### src/rtl/servo_pwm_gen_if.sv
// Servo command/status bundle between the PIO command source and one
// servo_pwm_gen channel.
//   cmd          : [15] enable, [14:11] ignored, [10:0] requested offset (us)
//   servo_pwm    : PWM pin drive
//   frame_start  : one-clock pulse in the first cycle of each frame
//   cur_width    : pulse width (us) currently being generated
//   at_target    : applied offset equals the clamped target while enabled
interface servo_pwm_gen_if;
  logic [15:0] cmd;
  logic        servo_pwm;
  logic        frame_start;
  logic [10:0] cur_width;
  logic        at_target;

  modport master (
    output cmd,
    input  servo_pwm, frame_start, cur_width, at_target
  );

  modport slave (
    input  cmd,
    output servo_pwm, frame_start, cur_width, at_target
  );
endinterface

### src/rtl/servo_pwm_gen.sv
// RC-servo PWM generator. A prescaler makes a microsecond tick; a frame
// counter spans FRAME_US ticks. At each frame boundary the command word is
// sampled, the offset is moved toward the clamped target (slew-limited
// while running, direct jump on the first enabled frame) and a pulse of
// MIN_US+offset us is generated from the start of the frame.
// Ports:
//   clk      : system clock
//   reset_n  : asynchronous active-low reset
//   bus      : servo_pwm_gen_if.slave (cmd in; servo_pwm, frame_start,
//              cur_width, at_target out, all registered)
module servo_pwm_gen #(
  parameter int unsigned CLK_HZ   = 50000000,
  parameter int unsigned TICK_HZ  = 1000000,
  parameter int unsigned FRAME_US = 20000,
  parameter int unsigned MIN_US   = 1000,
  parameter int unsigned MAX_US   = 2000,
  parameter int unsigned SLEW_US  = 20
) (
  input  logic            clk,
  input  logic            reset_n,
  servo_pwm_gen_if.slave  bus
);

  localparam int unsigned DIV  = CLK_HZ / TICK_HZ;
  localparam int unsigned SPAN = MAX_US - MIN_US;
  localparam int unsigned PW   = (DIV > 1) ? $clog2(DIV) : 1;
  localparam int unsigned FW   = (FRAME_US > 1) ? $clog2(FRAME_US) : 1;

  localparam logic [PW-1:0] PRE_LAST   = PW'(DIV - 1);
  localparam logic [FW-1:0] FRAME_LAST = FW'(FRAME_US - 1);
  localparam logic [10:0]   SPAN_W     = 11'(SPAN);
  localparam logic [10:0]   SLEW_W     = 11'(SLEW_US);
  localparam logic [10:0]   OFF_RST    = 11'(SPAN / 2);
  localparam logic [10:0]   WIDTH_RST  = 11'(MIN_US + SPAN / 2);

  typedef enum logic {ST_OFF, ST_RUN} state_t;

  logic [PW-1:0] r_pre;
  logic [FW-1:0] r_us;
  state_t        r_st;
  logic [10:0]   r_off;
  logic [10:0]   r_width;
  logic          r_pwm;
  logic          r_fs;
  logic          r_at;

  logic          w_tick;
  logic          w_bnd;
  logic [FW-1:0] w_us_next;
  logic [10:0]   w_tgt;
  logic [10:0]   w_diff;
  logic [10:0]   w_off_next;
  state_t        w_st_next;
  logic          w_pwm_next;
  logic          w_unused;

  assign w_unused = ^bus.cmd[14:11];

  always_comb begin
    w_tick     = (r_pre == PRE_LAST);
    w_bnd      = w_tick && (r_us == FRAME_LAST);
    w_tgt      = (bus.cmd[10:0] > SPAN_W) ? SPAN_W : bus.cmd[10:0];
    w_us_next  = r_us;
    w_off_next = r_off;
    w_st_next  = r_st;
    w_diff     = '0;

    if (w_tick) begin
      w_us_next = w_bnd ? '0 : r_us + FW'(1);
    end

    if (w_bnd) begin
      unique case (r_st)
        ST_OFF: begin
          if (bus.cmd[15]) begin
            w_st_next  = ST_RUN;
            w_off_next = w_tgt;
          end
        end
        ST_RUN: begin
          if (!bus.cmd[15]) begin
            w_st_next = ST_OFF;
          end else if (w_tgt >= r_off) begin
            // Step is the smaller of the remaining distance and SLEW, so
            // it can neither overshoot nor leave 0..SPAN.
            w_diff     = w_tgt - r_off;
            w_off_next = (SLEW_US == 0 || w_diff <= SLEW_W) ? w_tgt : r_off + SLEW_W;
          end else begin
            w_diff     = r_off - w_tgt;
            w_off_next = (SLEW_US == 0 || w_diff <= SLEW_W) ? w_tgt : r_off - SLEW_W;
          end
        end
        default: w_st_next = ST_OFF;
      endcase
    end

    // Compare against next-cycle counter/offset so the registered pin rises
    // together with frame_start and stays high exactly width*DIV clocks.
    w_pwm_next = (w_st_next == ST_RUN) &&
                 ((32'(w_us_next)) < (MIN_US + 32'(w_off_next)));
  end

  always_ff @(posedge clk or negedge reset_n) begin
    if (!reset_n) begin
      r_pre   <= '0;
      r_us    <= '0;
      r_st    <= ST_OFF;
      r_off   <= OFF_RST;
      r_width <= WIDTH_RST;
      r_pwm   <= 1'b0;
      r_fs    <= 1'b0;
      r_at    <= 1'b0;
    end else begin
      r_pre   <= w_tick ? '0 : r_pre + PW'(1);
      r_us    <= w_us_next;
      r_st    <= w_st_next;
      r_off   <= w_off_next;
      r_width <= 11'(MIN_US + 32'(w_off_next));
      r_pwm   <= w_pwm_next;
      r_fs    <= w_bnd;
      if (w_bnd) begin
        r_at <= (w_st_next == ST_RUN) && (w_off_next == w_tgt);
      end
    end
  end

  assign bus.servo_pwm   = r_pwm;
  assign bus.frame_start = r_fs;
  assign bus.cur_width   = r_width;
  assign bus.at_target   = r_at;

endmodule

### src/flat_wrapper.sv
// flat-port wrapper written by rule: the top's interface ports become plain ports
module servo_pwm_gen_flat 
#(
  parameter int unsigned CLK_HZ   = 50000000,
  parameter int unsigned TICK_HZ  = 1000000,
  parameter int unsigned FRAME_US = 20000,
  parameter int unsigned MIN_US   = 1000,
  parameter int unsigned MAX_US   = 2000,
  parameter int unsigned SLEW_US  = 20
)
  (clk, reset_n, bus_cmd, bus_servo_pwm, bus_frame_start, bus_cur_width, bus_at_target);
  servo_pwm_gen_if bus_i ();
  input  logic clk;
  input  logic reset_n;
  input wire logic [$bits(bus_i.cmd)-1:0] bus_cmd;
  output wire logic [$bits(bus_i.servo_pwm)-1:0] bus_servo_pwm;
  output wire logic [$bits(bus_i.frame_start)-1:0] bus_frame_start;
  output wire logic [$bits(bus_i.cur_width)-1:0] bus_cur_width;
  output wire logic [$bits(bus_i.at_target)-1:0] bus_at_target;
  assign bus_i.cmd = bus_cmd;
  assign bus_servo_pwm = bus_i.servo_pwm;
  assign bus_frame_start = bus_i.frame_start;
  assign bus_cur_width = bus_i.cur_width;
  assign bus_at_target = bus_i.at_target;
  servo_pwm_gen #(.CLK_HZ(CLK_HZ), .TICK_HZ(TICK_HZ), .FRAME_US(FRAME_US), .MIN_US(MIN_US), .MAX_US(MAX_US), .SLEW_US(SLEW_US)) u_core (.clk(clk), .reset_n(reset_n), .bus(bus_i));
endmodule
### config.mk
export PLATFORM = ihp-sg13g2
export DESIGN_NAME = servo_pwm_gen_flat
export DESIGN_NICKNAME = d
export VERILOG_FILES = /design/src/rtl/servo_pwm_gen_if.sv /design/src/rtl/servo_pwm_gen.sv /design/src/flat_wrapper.sv
export SDC_FILE = /design/constraint.sdc
export NUM_CORES = 1
export LEC_CHECK = 0
export BUFFER_PORTS_ARGS = -buffer_cell sg13g2_buf_2
export CAP_MARGIN = 0
export CORE_ASPECT_RATIO = 2
export CORE_UTILIZATION = 65
export CTS_CLUSTER_SIZE = 4
export DETAILED_ROUTE_END_ITERATION = 6
export HOLD_SLACK_MARGIN = 0.05
export PLACE_DENSITY = 0.85
export SETUP_SLACK_MARGIN = 0.2
export SYNTH_ARGS = -nofsm -noshare
export SYNTH_HDL_FRONTEND = slang
export SYNTH_SLANG_ARGS = --single-unit
### constraint.sdc
create_clock -name clk -period 7.45 [get_ports clk]
set_clock_uncertainty 0.15 [all_clocks]
set_input_delay 1.49 -clock clk [delete_from_list [all_inputs] [get_ports clk]]
set_output_delay 1.49 -clock clk [all_outputs]
set_load 0.1 [all_outputs]
* Yosys cells after proc, flatten, opt, wreduce, memory -nomap -nowiden
Cells that the tools add are included.
Word-level totals: word-level logic and storage cells 40, bits of input ports 18, register bits 47, output and inout bits 14
Operators by class: add/subtract/negate cells 7, reduce and logical (&&, ||, !) cells 3, mux-type cells 13, order comparisons 5, bitwise logic cells 1, eq/ne operators 3
Operators with widths (number):
- $mux W11 | 7
- $lt A15 B32 Y1 | 1
- $mux W15 | 2
- $le A11 B5 Y1 const B | 2
- $pmux W11 S2 | 1
- $sub A11 B11 Y11 | 2
- $add A15 B1 Y15 const B | 1
- $eq A15 B15 Y1 const B | 1
- $add A10 B11 Y12 const A | 1
- $add A11 B5 Y11 const B | 1
- $eq A11 B11 Y1 | 1
- $ge A11 B11 Y1 | 1
- $gt A11 B10 Y1 const B | 1
- $sub A11 B5 Y11 const B | 1
- $add A6 B1 Y6 const B | 1
- $eq A6 B6 Y1 const B | 1
- $mux W6 | 1
- $logic_and A1 B1 Y1 | 3
- $mux W1 | 2
- $not A1 Y1 | 1

* Logic depth before layout (Yosys ltp)
depth after elaboration 12, mapped depth 24, mapped depth without buffers 17

* Worst setup path before layout
Ideal clock, no wire load.
path kind input-to-reg, start input bus_cmd[7], end register u_core.r_pwm (netlist: u_core.bus.servo_pwm), cell stages on the path 23, arrival 4.325 ns, setup slack 2.850 ns, cells stage by stage buf_8 -> nand4_1 -> buf_2 -> o21ai_1 -> buf_2 -> xnor2_1 -> nand4_1 -> a221oi_1 -> buf_2 -> and2_1 -> buf_8 -> and3_2 -> a221oi_1 -> buf_4 -> nand2b_1 -> and4_1 -> or3_1 -> nor4_2 -> nand2_2 -> mux2_1 -> nand4_1 -> nor3_1 -> nor4_1
Between the ends: cells in the longest elaborated chain, start to end 12, elaborated cells between the ends (all ways) 17
RTL lines:
- start: declaration | line flat_wrapper.sv:15 | input wire logic [$bits(bus_i.cmd)-1:0] bus_cmd;
- $gt A11 B10 Y1 | line servo_pwm_gen.sv:62 | w_tgt = (bus.cmd[10:0] > SPAN_W) ? SPAN_W : bus.cmd[10:0];
- $mux W11 (*) | line servo_pwm_gen.sv:62
- $sub A11 B11 Y11, on equally long branches | line servo_pwm_gen.sv:89, servo_pwm_gen.sv:86
- $le A11 B5 Y1, on equally long branches | line servo_pwm_gen.sv:90, servo_pwm_gen.sv:87
- $mux W11, on equally long branches | line servo_pwm_gen.sv:90, servo_pwm_gen.sv:87
- $mux W11 | line servo_pwm_gen.sv:83 | end else if (w_tgt >= r_off) begin
- $mux W11 | line servo_pwm_gen.sv:81 | if (!bus.cmd[15]) begin
- $pmux W11 S2 (*) | line servo_pwm_gen.sv:73 | unique case (r_st)
- $mux W11 (*) | line servo_pwm_gen.sv:72 | if (w_bnd) begin
- $add A10 B11 Y12 (*) | line servo_pwm_gen.sv:100 | ((32'(w_us_next)) < (MIN_US + 32'(w_off_next)));
- $lt A15 B32 Y1 (*) | line servo_pwm_gen.sv:100
- $logic_and A1 B1 Y1 (*) | line servo_pwm_gen.sv:99 | w_pwm_next = (w_st_next == ST_RUN) &&
- via u_core.w_pwm_next | line servo_pwm_gen.sv:54 | logic w_pwm_next;
- end signal: assignment | line servo_pwm_gen.sv:119 | r_pwm <= w_pwm_next;
- end: declaration | line servo_pwm_gen.sv:43 | logic r_pwm;
The timed path passes the listed nets; every way through them passes the cells marked *. A chain may end at the register's enable or synchronous reset.

* Worst setup path after layout
start input bus_cmd[6], end register u_core.r_pwm (netlist: u_core.bus.servo_pwm)
Same word-level chain as after synthesis.

==> impl_results.md <==
- Status: finished, final reports clean
- Port bufs: 27
- Reg2Reg Setup Slack: approximately 3.5 ns
- Die ar.: between 20000 and 25000 µm²
- Max cap viols: 0
- WP data required: approximately 7.4 ns
- Share of cells above drive strength 1: 0.0679
- Clk sinks: 44
- Hold path startpoint: u_core.bus.at_target$_DFFE_PN0P_
- Post-Syn Instances: 633
- Site Rows: 40
- Slew @ Worst Pin: roughly 0.54 ns
- Placeable core region: 11800 µm²
- Hold Path Sink: u_core.bus.at_target$_DFFE_PN0P_
- Io pins: 32
- Max-fanout violation count: 0
- Routed Antenna Nets: 0
- DR vias/cell: 7.40
- Via count: 4795
- Final instance area: between 8000 and 9000 µm²
- Num CTS Buffers: 9
- Post-Route WL: about 17000 µm
- Setup_tns: 0 ns
- Reg-to-Reg End: u_core.bus.servo_pwm$_DFF_PN0_
- Nets: 664
- Seq/Total Area, Yosys: 0.272
- Initial antenna violation count: 0
- Max Root-Sink Buffers: 2
- Post-route DRC: 0
- Critical path arrival: 5.88 ns
- Crit-path max FO: 8
- Synthesized net count: 651
- R2R depth: 15
- Syn avg cell area: 12.5 µm²
- GRT Overall Usage: 0.110
- Post-cts resize count: 0
- WHS Path Cells: 2
- Worst-Skew Late Latency: 0.17 ns
- Die height: 191 µm
- Initial Util: 0.675
- Fmax: 0.167 GHz
- Synth cell types: 32
- Post-CTS Hold Buffers: 0
- Drt pass-1 iters: 5
- Starting DRT DRC Count: 579
- Total congestion overflow: 0
- RR Startpoint: u_core.r_off[3]$_DFF_PN0_
- Worst setup SP type: primary input
- Slew headroom: 0.786
- H-Tree Depth: 3
- Critical path type: primary input to register
- Cell area power density: roughly 65 nW/µm²
- Gpl congestion: approximately 0.50
- Final min period: 5.98 ns
- # Taps: 0
- Drt wl/cell: 26.3 µm
- Final Hold Fails: 0
- Pin count of the biggest net entering global routing: 9
- TritonCTS clock tree: done
- Placed inst area: 7910 µm²
- Die Span X: 113 µm
- Critical Path End Type: register
- HP Class: register to register
- Commonest non-fill, non-tap cell in the layout: nor2_1
- Mapped Area: 7940 µm²
- Number of global-route vias before repair: approximately 4.1k
- Synth Warn #: 1
- Final Slew Violations: 0
- Final HPWL DP: 14300 µm
- Ant diodes: 0
- Setup Buffers After CTS: 0
- Clk slew on worst S/H paths: about 0.030 ns
- # setup viols final: 0
- Root buffer cell: buf_8
- FF+latch count, synth: 44
- Final period util: 0.803
- First-pass GRT wire length: about 27000 µm
- Area grow syn2layout: 2.65%
- VDD IR max: approximately 0.00038 V
- Most frequent cells in the layout: 59 x nor2_1, 58 x o21ai_1, 58 x nand2_1, 47 x xnor2_1, 44 x dfrbpq_1
- Leakage: 256 nW
- RSZ-0062 raised after global routing: no
## per-layer routing
layer	vias up	wire length (µm)	GRT usage
Metal1	2257	-	-
Metal2	2156	9000	0.335
Metal3	380	5160	0.109
Metal4	2	2870	0.0234
Metal5	-	7	0
## sequential cells by signal, indices dropped and copies added, names as in the netlist
signal and cells:
u_core.r_us 15, u_core.r_off 11, u_core.bus.cur_width 8, u_core.r_pre 6, u_core.bus.at_target 1, u_core.bus.frame_start 1, u_core.bus.servo_pwm 1, u_core.r_st 1
## through the flow
stage,worst slack (ns),hold WS (ns),total power [mW],instances,utilization
finish,1.47,0.154,0.526,648,0.693
global route,1.14,0.178,0.542,648,0.693
CTS,1.57,0.158,0.526,648,0.693
detailed placement,1.41,0.149,0.379,635,0.673
global placement,1.54,0.133,0.377,635,0.673
floorplan,2.85,0.119,0.364,633,-
## final cells by class
cell class | count | area (µm²)
Fill cell | 641 | 3610
Clock buffer | 9 | 212
Sequential cell | 44 | 2160
Multi-Input combinational cell | 497 | 5090
Timing Repair Buffer | 57 | 463
Clock inverter | 4 | 21.8
Inverter | 37 | 201
## cell families (layout without fill, tap and decap cells)
logic type	Yosys count	count (layout)	synth area share
buffers and inverters	92	107	0.0866
AOI/OAI and AO/OA	131	131	0.170
DFF	44	44	0.272
xor gates and xnor gates	57	57	0.104
muxes	8	8	0.0183
and+or+nand+nor	301	301	0.349
## cell usage after synthesis (all sizes together)
cell,instances,share of area
xnor2,47,0.086
a221oi,22,0.040
nand2,60,0.056
a21o,8,0.013
and3,11,0.018
or4,4,0.0073
or2,19,0.022
nand4,21,0.029
or3,6,0.0096
buf,55,0.061
nand2b,17,0.019
nor2,59,0.054
inv,37,0.025
nor2b,8,0.0091
nand3,24,0.027
o21ai,58,0.066
nor3,23,0.026
mux2,8,0.018
a22oi,8,0.011
xor2,10,0.018
dfrbpq,44,0.27
and4,5,0.0091
a21oi,35,0.040
nand3b,8,0.013
and2,21,0.024
nor4,15,0.026
## worst max-delay path, stage by stage
cell	delay, ns
buf_2	0.10
nand4_1	0.34
o21ai_1	0.46
xnor2_1	0.40
nand4_1	0.34
a221oi_1	0.47
nand2_2	0.26
and4_1	0.16
a221oi_1	0.46
or3_1	0.19
o21ai_1	0.06
or3_1	0.17
nor4_2	0.22
nand2_2	0.16
mux2_1	0.16
nand4_1	0.23
nor3_1	0.15
nor4_1	0.07
## worst max-delay path by stage
stage,start,end,cells after the start
floorplan,bus_cmd[7],u_core.bus.servo_pwm$_DFF_PN0_,23
global placement,bus_cmd[6],u_core.bus.servo_pwm$_DFF_PN0_,18
detailed placement,bus_cmd[6],u_core.bus.servo_pwm$_DFF_PN0_,18
CTS,bus_cmd[6],u_core.bus.servo_pwm$_DFF_PN0_,18
global route,bus_cmd[6],u_core.bus.servo_pwm$_DFF_PN0_,18
finish,bus_cmd[6],u_core.bus.servo_pwm$_DFF_PN0_,18
## report_power, final
group | total (mW) | internal (mW) | switching (mW)
Combinational | 0.0657 | 0.0228 | 0.0429
Sequential | 0.312 | 0.311 | 0.000320
Clock | 0.148 | 0.0903 | 0.0580
Total | 0.526 | 0.424 | 0.101
Note: power is estimated with default switching activity, not from simulation.
